File: config.mk
export PLATFORM = asap7
export DESIGN_NAME = debug_dump_sequencer_flat
export DESIGN_NICKNAME = d
export VERILOG_FILES = /design/src/rtl/debug_dump_sequencer_pkg.sv /design/src/rtl/debug_dump_sequencer_if.sv /design/src/rtl/debug_dump_sequencer_word_byte_serializer.sv /design/src/rtl/debug_dump_sequencer.sv /design/src/flat_wrapper.sv
export SDC_FILE = /design/constraint.sdc
export NUM_CORES = 1
export LEC_CHECK = 0
export BUFFER_PORTS_ARGS = -buffer_cell BUFx2_ASAP7_75t_R
export CAP_MARGIN = 15
export CORE_MARGIN = 1
export CORE_UTILIZATION = 56
export CORNER = WC
export DETAILED_ROUTE_END_ITERATION = 7
export PLACE_DENSITY_LB_ADDON = 0.25
export SLEW_MARGIN = 20
export SYNTH_ARGS = -nofsm -noshare
export SYNTH_HDL_FRONTEND = slang
export SYNTH_SLANG_ARGS = --single-unit
File: constraint.sdc
# times in ps, capacitances in fF
create_clock -name i_clock -period 510 [get_ports i_clock]
set_input_delay 51 -clock i_clock [delete_from_list [all_inputs] [get_ports i_clock]]
set_output_delay 51 -clock i_clock [all_outputs]
set_load 2 [all_outputs]
File: src/rtl/debug_dump_sequencer_pkg.sv
// Shared debug-unit package: dump FSM encodings, sizing constants, clogb2.
// Reused by the sequencer, the debug unit and the host decoder.
package debug_dump_sequencer_pkg;

   localparam int LONGITUD_INSTRUCCION = 32;
   localparam int CANT_BITS_CONTROL    = 4;
   localparam int CANT_CAMPOS          = 12;
   localparam int WIDTH_BYTE_OUT       = 8;
   localparam int BYTES_POR_PALABRA    =
      LONGITUD_INSTRUCCION / WIDTH_BYTE_OUT;

   // Bits needed to count 0..value-1; never narrower than one bit.
   function automatic int clogb2(input int value);
      int r;
      r = 0;
      for (int v = value - 1; v > 0; v = v >> 1)
         r = r + 1;
      if (r == 0)
         r = 1;
      return r;
   endfunction

   typedef enum logic [2:0] {
      ST_IDLE    = 3'd0,
      ST_SELECT  = 3'd1,
      ST_LATCH   = 3'd2,
      ST_SEND    = 3'd3,
      ST_WAIT_TX = 3'd4,
      ST_DONE    = 3'd5
   } dump_state_t;

endpackage

File: src/rtl/debug_dump_sequencer_if.sv
// Database select/word and UART TX byte handshake of the dump sequencer.
// master = sequencer side, slave = database mux plus UART transmitter.
interface debug_dump_sequencer_if #(
   parameter int W_DATO = 32,
   parameter int W_CTRL = 4,
   parameter int W_BYTE = 8
) ();

   logic [W_DATO-1:0] i_dato;
   logic [W_CTRL-1:0] o_control;
   logic [W_BYTE-1:0] o_tx_data;
   logic              o_tx_start;
   logic              i_tx_done;

   modport master (
      input  i_dato,
      input  i_tx_done,
      output o_control,
      output o_tx_data,
      output o_tx_start
   );

   modport slave (
      output i_dato,
      output i_tx_done,
      input  o_control,
      input  o_tx_data,
      input  o_tx_start
   );

endinterface

File: src/rtl/debug_dump_sequencer_word_byte_serializer.sv
// Latches one database word and presents it MSB byte first, one byte
// per shift, flagging the last byte of the word.
module word_byte_serializer
   import debug_dump_sequencer_pkg::*;
#(
   parameter int W_WORD = LONGITUD_INSTRUCCION,
   parameter int W_BYTE = WIDTH_BYTE_OUT
) (
   input  logic              i_clock,
   input  logic              i_soft_reset,
   input  logic              i_load,
   input  logic              i_shift,
   input  logic [W_WORD-1:0] i_word,
   output logic [W_BYTE-1:0] o_byte,
   output logic              o_last
);

   localparam int N_BYTES = W_WORD / W_BYTE;
   localparam int BB      = clogb2(N_BYTES);

   logic [W_WORD-1:0] r_word;
   logic [BB-1:0]     r_byte;

   always_ff @(posedge i_clock or posedge i_soft_reset) begin
      if (i_soft_reset) begin
         r_word <= '0;
         r_byte <= '0;
      end else if (i_load) begin
         r_word <= i_word;
         r_byte <= '0;
      end else if (i_shift) begin
         r_word <= r_word << W_BYTE;
         r_byte <= r_byte + 1'b1;
      end
   end

   assign o_byte = r_word[W_WORD-1 -: W_BYTE];
   assign o_last = (r_byte == BB'(N_BYTES - 1));

endmodule

File: src/rtl/debug_dump_sequencer.sv
// Walks every database field, latches each word and streams it
// MSB byte first to the UART TX with a start/done handshake.
module debug_dump_sequencer
   import debug_dump_sequencer_pkg::*;
#(
   parameter int LONGITUD_INSTRUCCION_P = LONGITUD_INSTRUCCION,
   parameter int CANT_BITS_CONTROL_P    = CANT_BITS_CONTROL,
   parameter int CANT_CAMPOS_P          = CANT_CAMPOS,
   parameter int WIDTH_BYTE_OUT_P       = WIDTH_BYTE_OUT
) (
   input  logic i_clock,
   input  logic i_soft_reset,
   input  logic i_start,
   output logic o_busy,
   output logic o_done,
   debug_dump_sequencer_if.master bus
);

   localparam int CB = CANT_BITS_CONTROL_P;

   dump_state_t r_state;
   logic [CB-1:0] r_field;
   logic          r_tx_start;
   logic          r_busy;
   logic          r_done;

   logic                        w_load;
   logic                        w_shift;
   logic                        w_last;
   logic                        w_last_field;
   logic [WIDTH_BYTE_OUT_P-1:0] w_byte;

   assign w_load       = (r_state == ST_LATCH);
   assign w_shift      = (r_state == ST_WAIT_TX) && bus.i_tx_done && !w_last;
   assign w_last_field = (r_field == CB'(CANT_CAMPOS_P - 1));

   word_byte_serializer #(
      .W_WORD (LONGITUD_INSTRUCCION_P),
      .W_BYTE (WIDTH_BYTE_OUT_P)
   ) u_ser (
      .i_clock      (i_clock),
      .i_soft_reset (i_soft_reset),
      .i_load       (w_load),
      .i_shift      (w_shift),
      .i_word       (bus.i_dato),
      .o_byte       (w_byte),
      .o_last       (w_last)
   );

   // Outputs are registered on entry to the state that owns them.
   always_ff @(posedge i_clock or posedge i_soft_reset) begin
      if (i_soft_reset) begin
         r_state    <= ST_IDLE;
         r_field    <= '0;
         r_tx_start <= 1'b0;
         r_busy     <= 1'b0;
         r_done     <= 1'b0;
      end else begin
         r_tx_start <= 1'b0;
         r_done     <= 1'b0;
         unique case (r_state)
            ST_IDLE: begin
               if (i_start) begin
                  r_state <= ST_SELECT;
                  r_field <= '0;
                  r_busy  <= 1'b1;
               end
            end
            ST_SELECT: r_state <= ST_LATCH;
            ST_LATCH: begin
               r_state    <= ST_SEND;
               r_tx_start <= 1'b1;
            end
            ST_SEND: r_state <= ST_WAIT_TX;
            ST_WAIT_TX: begin
               if (bus.i_tx_done) begin
                  if (!w_last) begin
                     r_state    <= ST_SEND;
                     r_tx_start <= 1'b1;
                  end else if (!w_last_field) begin
                     r_state <= ST_SELECT;
                     r_field <= r_field + 1'b1;
                  end else begin
                     r_state <= ST_DONE;
                     r_field <= '0;
                     r_busy  <= 1'b0;
                     r_done  <= 1'b1;
                  end
               end
            end
            ST_DONE: r_state <= ST_IDLE;
            default: r_state <= ST_IDLE;
         endcase
      end
   end

   assign bus.o_control  = r_field;
   assign bus.o_tx_start = r_tx_start;
   assign bus.o_tx_data  = w_byte;
   assign o_busy         = r_busy;
   assign o_done         = r_done;

endmodule

File: src/flat_wrapper.sv
// flat-port wrapper written by rule: the top's interface ports become plain ports
module debug_dump_sequencer_flat import debug_dump_sequencer_pkg::*;
#(
   parameter int LONGITUD_INSTRUCCION_P = LONGITUD_INSTRUCCION,
   parameter int CANT_BITS_CONTROL_P    = CANT_BITS_CONTROL,
   parameter int CANT_CAMPOS_P          = CANT_CAMPOS,
   parameter int WIDTH_BYTE_OUT_P       = WIDTH_BYTE_OUT
)
  (i_clock, i_soft_reset, i_start, o_busy, o_done, bus_i_dato, bus_i_tx_done, bus_o_control, bus_o_tx_data, bus_o_tx_start);
  debug_dump_sequencer_if #(.W_DATO(32), .W_CTRL(4), .W_BYTE(8)) bus_i ();
  input  logic i_clock;
  input  logic i_soft_reset;
  input  logic i_start;
  output logic o_busy;
  output logic o_done;
  input wire logic [$bits(bus_i.i_dato)-1:0] bus_i_dato;
  input wire logic [$bits(bus_i.i_tx_done)-1:0] bus_i_tx_done;
  output wire logic [$bits(bus_i.o_control)-1:0] bus_o_control;
  output wire logic [$bits(bus_i.o_tx_data)-1:0] bus_o_tx_data;
  output wire logic [$bits(bus_i.o_tx_start)-1:0] bus_o_tx_start;
  assign bus_i.i_dato = bus_i_dato;
  assign bus_i.i_tx_done = bus_i_tx_done;
  assign bus_o_control = bus_i.o_control;
  assign bus_o_tx_data = bus_i.o_tx_data;
  assign bus_o_tx_start = bus_i.o_tx_start;
  debug_dump_sequencer #(.LONGITUD_INSTRUCCION_P(LONGITUD_INSTRUCCION_P), .CANT_BITS_CONTROL_P(CANT_BITS_CONTROL_P), .CANT_CAMPOS_P(CANT_CAMPOS_P), .WIDTH_BYTE_OUT_P(WIDTH_BYTE_OUT_P)) u_core (.i_clock(i_clock), .i_soft_reset(i_soft_reset), .i_start(i_start), .o_busy(o_busy), .o_done(o_done), .bus(bus_i));
endmodule
==> results.md, run 1 <==
- Outcome: finished, final reports clean
- # rows: 28
- Final cell count without fillers: 374
- Initial Utilization: 0.5814
- I/O Pins: 51
- Int Pwr: 229.5 uW
- Final Cycle Share: 0.8687
- Largest net degree at the start of global routing: 38
- Largest cells by area after synthesis: DFFASRHQNx1, AOI21x1, OA211x2
- Fillers: 320
- Critical path origin: u_core.r_state[1]$_DFFE_PP0P_
- Place WS: 83.81 ps
- Area of the multi-input gates: 13.30 um2
- Netlist Area Pre-Place: 34.18 um2
- Post-CTS Resized: 0
- Die H: 9.812 um
- Core Area: 58.79 um2
- Num CTS Buffers: 5
- CP Cell Sequence: INVx1 -> AND3x1 -> BUFx5 -> NAND2x1 -> OA211x2 -> AOI21x1
- Clock latency on the worst-skew pair: 83 ps
- Vias: 2401
- Hold Path Depth: 3
- Syn Area/Cell: 0.1461 um2
- Library cells used by synthesis: 31
- Min Tclk post-route: 443.0 ps
- Vias per inst: 6.420
- RSZ-0062 raised after global routing: false
- Worst Setup End Kind: register
- Commonest non-fill, non-tap cell in the layout: BUFx2
- WP depth: 6
- WL final: 582 um
- Highest-count cells in the layout ignoring fill and taps: BUFx2, DFFASRHQNx1, TIEHIx1, NAND2x1, INVx1
- CP Class: reg -> reg
- Synth Instances: 234
- Power share of the combinational group: 0.472
- Worst Skew: 10.67 ps
- Hold_buf cts: 11
- Req. time, crit path: 564 ps
- DRC viols: 0
- Crit-path max FO: 37
- Worst Tran Pin Value: 168.7 ps
- Yosys reg bits: 44
- Die area: 96.28 um2
- Flop pwr share: 0.418
- Routed wire per std cell: 1.556 um
- Slowest-stage cell, CP: DFFASRHQNx1
- Global placement routability congestion: 0.5383
- Largest area contributor in the netlist: DFFASRHQNx1
- Ys Warns: 1
- CP delay by family, top: flip-flops
- Clock-pin slew on the worst setup and hold paths: 61 ps
- Setup Viol. Count Final: 0
- Clk buf depth: 2
- DRT iter0 DRCs: 54
- R2R Path Start: u_core.r_state[1]$_DFFE_PP0P_
- M4 WL post-DR: 61 um
- DP HPWL: 413.8 um
- Final WS setup: 66.96 ps
- Clock sink count: 44
- Die X: 9.812 um
- Gr usage total: 0.07750
- Clock power frac: 0.110
- P_sw: 150.1 uW
- Routed Antenna Nets: 0
- Final TNS setup: 0 ps
- Layout net count: 353
- DRT Pass-1 Iters: 4
- Crit-path max cell delay: 140 ps
- LEAKAGE: 360.7 nW
- Ant. Diodes: 0
- Final Max Slew Viols: 0
- Layout cell share with drive strength beyond 1: 0.3553
- Max-cap violations: 0
- First-pass GRT wire length: 990 um
- Slew HR: 0.4727
- Switching part of the total: 0.3951
- Clock Tree Root: BUFx2
- Routed length on M3: 274 um
- Placed Cells incl. Taps: 355
- Post-CTS setup buffer count: 0
- R2r worst-path depth: 6
- Total gr overflow: 0
- Synthesis-to-layout area growth: 18.77%
- H-tree depth: 2
- Final hold slack: 8.590 ps
- Crit path DAT: 497 ps
- Sequential fraction of the synthesis area: 0.4881
- M2 wire length: 214 um
- Pwr Density: 9362 nW/um2
- TritonCTS clock tree: done
- Maximum VDD drop: 0.003066 V
- Min-Delay Path Class: in -> reg
- Setup crit end: u_core.u_ser.r_word[20]$_DFFE_PP0P_
- Port-buffer cells: 50
- RR Endpoint: u_core.u_ser.r_word[20]$_DFFE_PP0P_
- Setup crit start kind: register
- Fin. Hold Viols: 0
- Register area: 16.68 um2
- Vias in the first global route: 2257
- Max Fclk: 2257 MHz
- WP buf/inv: 2
- FF-to-FF setup slack: 67 ps
- Synth top area share: 0.4881
worst register-to-register path, stage by stage, from the launching register on:
cell and delay (ps):
DFFASRHQNx1 140, INVx1 41, AND3x1 48, BUFx5 68, NAND2x1 38, OA211x2 60
AOI21x1 20
power groups by stage:
| stage | clock [mW] | sequential, mW | combinational (mW) |
|---|---|---|---|
| final | 0.0420 | 0.159 | 0.179 |
| after global routing | 0.0446 | 0.161 | 0.189 |
| after CTS | 0.0425 | 0.159 | 0.179 |
| after detailed placement | 0 | 0.161 | 0.178 |
| after global placement | 0 | 0.160 | 0.176 |
| after floorplan | 0 | 0.153 | 0.186 |
cells by family (layout without fill, tap and decap cells):
group           count (synthesis)  count (layout)  synth area share
compound gates                 72              72            0.2389
simple gates                   51              51            0.1408
buf+inv                        64             105            0.1216
other cells                     1              44          0.001280
xor+xnor                        2               2          0.009386
flops                          44              44            0.4881
how the worst min path moves through the flow:
| stage | startpoint | end | slack, ps |
|---|---|---|---|
| after floorplan | u_core.u_ser.r_word[10]$_DFFE_PP0P_ | u_core.u_ser.r_word[10]$_DFFE_PP0P_ | 79 |
| after global placement | u_core.u_ser.r_word[23]$_DFFE_PP0P_ | u_core.u_ser.r_word[23]$_DFFE_PP0P_ | 82 |
| after detailed placement | u_core.u_ser.r_word[19]$_DFFE_PP0P_ | u_core.u_ser.r_word[19]$_DFFE_PP0P_ | 83 |
| after CTS | bus_i_tx_done | u_core.r_state[2]$_DFFE_PP0P_ | 5 |
| after global routing | bus_i_tx_done | u_core.r_state[2]$_DFFE_PP0P_ | 3 |
| final | bus_i_tx_done | u_core.r_state[2]$_DFFE_PP0P_ | 9 |
state kept, by name, summed over array words and instances, names as in the netlist:
| name | flops |
|---|---|
| u_core.o_busy | 1 |
| u_core.bus.o_tx_start | 1 |
| u_core.bus.o_control | 4 |
| u_core.o_done | 1 |
| u_core.r_state | 3 |
| u_core.u_ser.r_word | 32 |
| u_core.u_ser.r_byte | 2 |
cell type report:
| cell class | count | share of cell area |
|---|---|---|
| tie cells | 44 | 0.04741 |
| flip-flops and latches | 44 | 0.4109 |
| multi-input cells | 125 | 0.3276 |
| clock inverters | 1 | 0.001796 |
| inverters | 31 | 0.03520 |
| repair buffers | 66 | 0.1210 |
| well taps | 56 | 0.04023 |
| clock buffers | 7 | 0.01580 |
metal layers:
metal	up-vias	share of wire	track usage
M4	30	0.10	0.02514
M2	1287	0.37	0.1821
M7	-	0	0
M6	0	0	0
M1	898	-	-
M3	186	0.47	0.1419
M5	0	0.053	0.03275
Yosys cell counts, drive strengths merged:
| master | instances |
|---|---|
| OR4 | 2 |
| OR2 | 2 |
| AOI21 | 25 |
| XOR2 | 1 |
| AO21 | 8 |
| OR5 | 2 |
| NAND2 | 28 |
| AND2 | 4 |
| OA21 | 2 |
| NOR2 | 4 |
| AO32 | 10 |
| OR3 | 3 |
| OAI22 | 1 |
| OAI21 | 2 |
| BUF | 33 |
| NAND3 | 1 |
| TIEHI | 1 |
| AND4 | 2 |
| DFFASRHQN | 44 |
| XNOR2 | 1 |
| OA211 | 24 |
| INV | 31 |
| AND3 | 2 |
| AND5 | 1 |
through the flow:
step / util / total power [mW] / instance area (um2)
after floorplan: - / 0.3389 / 36.06
after global placement: 0.6647 / 0.3359 / 39.07
after detailed placement: 0.6647 / 0.3391 / 39.07
after CTS: 0.6905 / 0.3805 / 40.59
after global routing: 0.6905 / 0.3954 / 40.59
final: 0.6905 / 0.3800 / 40.59
(Power assumes the default switching activity.)
==> run 2: changes to the inputs <==
Settings changed: PLACE_DENSITY from default to 0.86, PLACE_DENSITY_LB_ADDON 0.25 to default.
==> run 2 against run 1 <==
Effect of this change:
- register-to-register slack got worse by 13 ps
- hold slack got worse by 6.7 ps
- global-route usage rose by 0.072 points
- critical path depth did not move
- largest cell class unchanged
- maximum frequency fell by 2.8%
- clock power fell by 6.2%
==> results.md, run 2 (synthesis results as in run 1) <==
- Crit-path max FO: 33 (-11%)
- Final TNS setup: 0 ps (unchanged)
- Req. time, crit path: 562 ps (-2 ps)
- DRT Pass-1 Iters: 3 (-1)
- DRT iter0 DRCs: 107 (+98%)
- R2r worst-path depth: 6 (unchanged)
- CP Class: reg -> reg
- Pwr Density: 9365 nW/um2 (about the same)
- Setup crit start kind: register
- RR Endpoint: u_core.u_ser.r_byte[1]$_DFFE_PP0P_
- Ant. Diodes: 0 (unchanged)
- Switching part of the total: 0.3960 (+0.0008616)
- Commonest non-fill, non-tap cell in the layout: BUFx2
- DRC viols: 0 (unchanged)
- Max FFs per register: 32 (unchanged)
- Die area: 96.28 um2 (unchanged)
- Core Area: 58.79 um2 (unchanged)
- Gr usage total: 0.07822 (+0.0007248)
- Initial Utilization: 0.5814 (unchanged)
- Port-buffer cells: 50 (unchanged)
- LEAKAGE: 357.4 nW (-0.92%)
- Total gr overflow: 0 (unchanged)
- Final Cycle Share: 0.8939 (+0.02519)
- Vias: 2316 (-3.5%)
- Crit path DAT: 508 ps (+11 ps)
- Maximum VDD drop: 0.004016 V (+31%)
- Die H: 9.812 um (unchanged)
- Flop pwr share: 0.421 (+0.003)
- Max Fclk: 2194 MHz (-2.8%)
- Largest net degree at the start of global routing: 52 (+37%)
- Placed Instance Area: 38.99 um2 (-0.22%)
- Setup Viol. Count Final: 0 (unchanged)
- Power share of the combinational group: 0.475 (+0.003)
- Worst Skew: 8.792 ps (-1.874 ps)
- Highest-count cells in the layout ignoring fill and taps: BUFx2, DFFASRHQNx1, TIEHIx1, NAND2x1, INVx1
- RSZ-0062 raised after global routing: false
- Routed Antenna Nets: 0 (unchanged)
- Slew HR: 0.4506 (-0.02214)
- Fillers: 321 (+0.31%)
- Int Pwr: 228.0 uW (-0.65%)
- Vias per inst: 6.243 (-2.8%)
- Clock Tree Root: BUFx2
- TritonCTS clock tree: done
- Worst Setup End Kind: register
- Global placement routability congestion: 0.5268 (-2.1%)
- Die X: 9.812 um (unchanged)
- # rows: 28 (unchanged)
- Final total power: 378.1 uW (-0.51%)
- Clock sink count: 44 (unchanged)
- Layout cell share with drive strength beyond 1: 0.3492 (-0.006140)
- Clock latency on the worst-skew pair: 79 ps (-3 ps)
- Layout net count: 351 (-0.57%)
- Max-cap violations: 0 (unchanged)
- Fin. Hold Viols: 0 (unchanged)
- Clock-pin slew on the worst setup and hold paths: 52 ps (-9 ps)
- Clock power frac: 0.104 (-0.006)
- R2R Path Start: u_core.r_state[2]$_DFFE_PP0P_
- Worst Tran Pin Value: 175.8 ps (+7.086 ps)
- P_sw: 149.7 uW (-0.29%)
- Synthesis-to-layout area growth: 18.13%
- H-tree depth: 2 (unchanged)
- FF-to-FF setup slack: 54 ps (-13 ps)
- Routed wire per std cell: 1.604 um (+3.1%)
- Biggest register: u_core.u_ser.r_word
- WL final: 595 um (+2.2%)
- First-pass GRT wire length: 995 um (+0.51%)
- Num CTS Buffers: 5 (unchanged)
- DP HPWL: 429.4 um (+3.8%)
- Cell area after layout: 40.37 um2 (-0.54%)
- I/O Pins: 51 (unchanged)
- Final Max Slew Viols: 0 (unchanged)
- Min Tclk post-route: 455.9 ps (+12.85 ps)
- Min-Delay Path Class: in -> async
- Post-CTS setup buffer count: 0 (unchanged)
- Clk buf depth: 2 (unchanged)
- Outcome: finished, final reports clean
- Vias in the first global route: 2235 (-0.97%)
## run 2: cell types whose count changed in the layout (fill, tap and decap cells not counted)
cell	previous run	this run
BUFx6f	0	1
INVx2	3	2
BUFx2	69	68
BUFx5	2	0
## run 2: timing repair
action                    in CTS  in global routing
gates resized for setup        0                  0
hold buffers                  10                  0
hold endpoints to repair      10                  0
## run 2: worst max-delay path: stages, from the launching register on
cell and delay [ps]:
DFFASRHQNx1 147, INVx3 46, AND4x1 56, OAI21x1 22
BUFx3 80, OA21x2 60, NOR2x1 15
## run 2: cell type report
type                            instances  area, um2  share of cell area
Clock buffer                            7     0.6415             0.01589
Sequential cell                        44      16.68              0.4131
Timing Repair Buffer                   64      4.753              0.1177
Tap cell                               56      1.633             0.04045
Multi-Input combinational cell        125      13.30              0.3294
Tie cell                               44      1.925             0.04767
Inverter                               31      1.443             0.03575
## run 2: per-stage QoR
stage	instances	worst slack, ps	hold slack [ps]	utilization
5_1_grt	371	43.69	1.466	0.6868
3_5_place_dp	354	64.43	83.05	0.6632
2_1_floorplan	277	106.8	79.15	-
4_1_cts	371	54.67	10.55	0.6865
6_report	371	54.11	1.915	0.6868
3_3_place_gp	354	72.60	81.68	0.6632
## run 2: per-layer routing
layer	wire [um]	global-route usage	share of wire
M2	211	0.1664	0.35
M3	298	0.1592	0.50
M4	61	0.03100	0.10
M5	23	0.02533	0.039
M6	0	0	0
M7	0	0	0
## run 2: how the worst max path moves through the flow
stage / startpoint / end / cells past startpoint
2_1_floorplan: u_core.u_ser.r_byte[0]$_DFFE_PP0P_ / u_core.u_ser.r_word[19]$_DFFE_PP0P_ / 7
3_3_place_gp: u_core.r_state[2]$_DFFE_PP0P_ / u_core.u_ser.r_byte[1]$_DFFE_PP0P_ / 6
3_5_place_dp: u_core.r_state[2]$_DFFE_PP0P_ / u_core.u_ser.r_byte[1]$_DFFE_PP0P_ / 6
4_1_cts: u_core.r_state[2]$_DFFE_PP0P_ / u_core.u_ser.r_byte[1]$_DFFE_PP0P_ / 6
5_1_grt: u_core.r_state[2]$_DFFE_PP0P_ / u_core.u_ser.r_byte[1]$_DFFE_PP0P_ / 6
6_report: u_core.r_state[2]$_DFFE_PP0P_ / u_core.u_ser.r_byte[1]$_DFFE_PP0P_ / 6
## run 2: power groups by stage
stage                     clock [mW]  combinational [mW]  sequential (mW)
after floorplan                    0               0.186            0.153
after global placement             0               0.176            0.160
after detailed placement           0               0.179            0.161
after CTS                     0.0399               0.180            0.159
after global routing          0.0421               0.190            0.161
final                         0.0394               0.180            0.159
==> run 3: changes to the inputs <==
Settings changed: SYNTH_HIERARCHICAL from default to 1, SYNTH_MINIMUM_KEEP_SIZE from default to 0.
==> run 3 against run 2 <==
Effect of this change:
- worst setup slack improved by 20 ps
- maximum frequency rose by 4.6%
- clock power rose by 29%
- sequential share of layout area fell by 2.3 points
- synthesized cell count rose by 0.85%
- critical path type unchanged
- highest routed layer unchanged
==> results.md, run 3 <==
- Ys Warns: 34 (+33)
- Count leader, synth: DFFASRHQNx1
- Sequential fraction of the synthesis area: 0.4944 (+0.006327)
- Flop pwr share: 0.394 (-0.027)
- Clock Tree Root: BUFx2
- TritonCTS clock tree: done
- Vias: 2437 (+5.2%)
- Commonest non-fill, non-tap cell in the layout: BUFx2
- Commonest cells in the netlist: DFFASRHQNx1, INVx1, NAND2x1
- Die H: 9.761 um (-0.52%)
- DRT Pass-1 Iters: 3 (unchanged)
- Routed Antenna Nets: 0 (unchanged)
- Highest-count cells in the layout ignoring fill and taps: BUFx2, DFFASRHQNx1, TIEHIx1, INVx1, NAND2x1
- Min Tclk post-route: 435.9 ps (-19.95 ps)
- Vias per inst: 5.973 (-4.3%)
- Clock latency on the worst-skew pair: 82 ps (+2 ps)
- Routed wire per std cell: 1.453 um (-9.4%)
- Final TNS setup: 0 ps (unchanged)
- H-tree depth: 2 (unchanged)
- Netlist Area Pre-Place: 33.74 um2 (-1.3%)
- Slew HR: 0.3136 (-0.1370)
- Port-buffer cells: 50 (unchanged)
- Top FF cell, synth: DFFASRHQNx1
- Gr usage total: 0.07987 (+0.001642)
- DP HPWL: 408.6 um (-4.8%)
- Final Cycle Share: 0.8548 (-0.03911)
- Syn Area/Cell: 0.1430 um2 (-2.1%)
- Int Pwr: 252.3 uW (+11%)
- Min-Delay Path Class: in -> reg
- Worst Setup End Kind: register
- Library cells used by synthesis: 32 (+3.2%)
- Placed Instance Area: 39.22 um2 (+0.60%)
- WL final: 593 um (-0.34%)
- DRT iter0 DRCs: 68 (-36%)
- Setup crit start kind: register
- Num CTS Buffers: 5 (unchanged)
- Yosys reg bits: 44 (unchanged)
- # rows: 28 (unchanged)
- Synthesis-to-layout area growth: 26.62%
- LEAKAGE: 383.5 nW (+7.3%)
- Layout cell share with drive strength beyond 1: 0.3977 (+0.04852)
- I/O Pins: 51 (unchanged)
- Final hold slack: 11.82 ps (+9.906 ps)
- Largest cells by area after synthesis: DFFASRHQNx1, OA211x2, NAND2x1
- Final Max Slew Viols: 0 (unchanged)
- Largest area contributor in the netlist: DFFASRHQNx1
- Switching part of the total: 0.3473 (-0.04862)
- RSZ-0062 raised after global routing: false
- Maximum VDD drop: 0.002848 V (-29%)
- Max FFs per register: 32 (unchanged)
- CP Class: reg -> reg
- Die X: 9.761 um (-0.52%)
- Initial Utilization: 0.5779 (-0.003430)
- Core Area: 58.38 um2 (-0.69%)
- Crit-path max FO: 52 (+58%)
- Synth Instances: 236 (+0.85%)
- Req. time, crit path: 572 ps (+11 ps)
- Outcome: finished, final reports clean
- Fin. Hold Viols: 0 (unchanged)
- Clock-pin slew on the worst setup and hold paths: 61 ps (+9 ps)
- Global placement routability congestion: 0.5234 (-0.65%)
- Biggest register: u_core/u_ser/r_word
- Layout Utilization: 0.7318 (+0.04501)
- Worst Tran Pin Value: 219.7 ps (+43.84 ps)
- P_sw: 134.5 uW (-10%)
- Largest net degree at the start of global routing: 53 (+1.9%)
- Max Fclk: 2294 MHz (+4.6%)
- Ant. Diodes: 0 (unchanged)
- Post-CTS Resized: 0 (unchanged)
- Die area: 95.28 um2 (-1.0%)
- Power share of the combinational group: 0.475 (about the same)
- First-pass GRT wire length: 1014 um (+1.9%)
- Max-cap violations: 0 (unchanged)
- Clock power frac: 0.131 (+0.027)
- Total gr overflow: 0 (unchanged)
- DRC viols: 0 (unchanged)
- Worst Skew: 8.113 ps (-0.6793 ps)
- Final total power: 387.1 uW (+2.4%)
- Clk buf depth: 2 (unchanged)
- Share of synthesized registers carrying an async set or reset: 1.000 (unchanged)
- Synth top area share: 0.4944 (+0.006327)
- Layout net count: 387 (+10%)
- Pwr Density: 9063 nW/um2 (-3.2%)
- Clock sink count: 44 (unchanged)
- Cell area after layout: 42.72 um2 (+5.8%)
- Setup Viol. Count Final: 0 (unchanged)
- Crit path DAT: 498 ps (-9 ps)
- Vias in the first global route: 2371 (+6.1%)
## run 3: metrics by stage
stage	instances	setup WS, ps
finish	408	74.06
global route	408	57.69
CTS	407	75.79
detailed placement	365	77.62
global placement	365	86.44
floorplan	278	112.7
## run 3: area by class of cell
type                       instances  area (um2)
clock buffer                       8      0.9477
inverter                          40       1.837
timing repair buffer              89       6.561
sequential                        44       16.68
tap                               56       1.633
fill                             299       15.66
tie                               44       1.925
multi-input combinational        127       13.14
## run 3: path summary, 6_finish.rpt
check | start | to | slack, ps | cells after the start
max | u_core/u_ser/r_byte[0]$_DFFE_PP0P_ | u_core/u_ser/r_byte[1]$_DFFE_PP0P_ | 74 | 7
min | bus_i_dato[19] | u_core/u_ser/r_word[19]$_DFFE_PP0P_ | 12 | 3
max reg2reg | u_core/u_ser/r_byte[0]$_DFFE_PP0P_ | u_core/u_ser/r_byte[1]$_DFFE_PP0P_ | 74 | 7
min reg2reg | u_core/bus.o_control[3]$_DFFE_PP0P_ | u_core/bus.o_control[3]$_DFFE_PP0P_ | 95 | 1
max in group asynchronous | i_soft_reset | u_core/u_ser/r_word[11]$_DFFE_PP0P_ | 410 | 3
min in group asynchronous | i_soft_reset | u_core/bus.o_control[3]$_DFFE_PP0P_ | 19 | 3
## run 3: worst max-delay path, stage by stage (launching register included)
cell and delay (ps):
DFFASRHQNx1 121, NOR2x1 39, INVx1 20, AND4x1 50
BUFx6f 69, INVx2 49, OAI21x1 25, AND3x1 39
## run 3: logic make-up after synthesis
kind of cell,share of synthesized area
DFF,0.4944
xor gates and xnor gates,0.004754
buffers and inverters,0.1137
AOI/OAI and AO/OA,0.2234
other,0.002593
and+or+nand+nor,0.1612
## run 3: layer usage
layer / wire length (um) / up-vias / track usage
M2: 209 / 1293 / 0.1661
M7: 0 / - / 0
M3: 290 / 160 / 0.1628
M6: 0 / 0 / 0
M1: - / 957 / -
M4: 60 / 27 / 0.02741
M5: 32 / 0 / 0.03518
## run 3: what timing repair did
| action | 4_1_cts | 5_1_grt |
|---|---|---|
| hold buffers | 34 | 1 |
| setup buffers | 0 | 0 |
| hold endpoints to repair | 43 | 1 |
| endpoints found under the setup margin | 0 | 0 |
## run 3: power by group through the flow
stage	Clock (mW)	Combinational [mW]	Sequential, mW
floorplan	0	0.169	0.152
CTS	0.0508	0.183	0.152
global route	0.0532	0.194	0.155
detailed placement	0	0.179	0.155
finish	0.0507	0.184	0.152
global placement	0	0.176	0.154
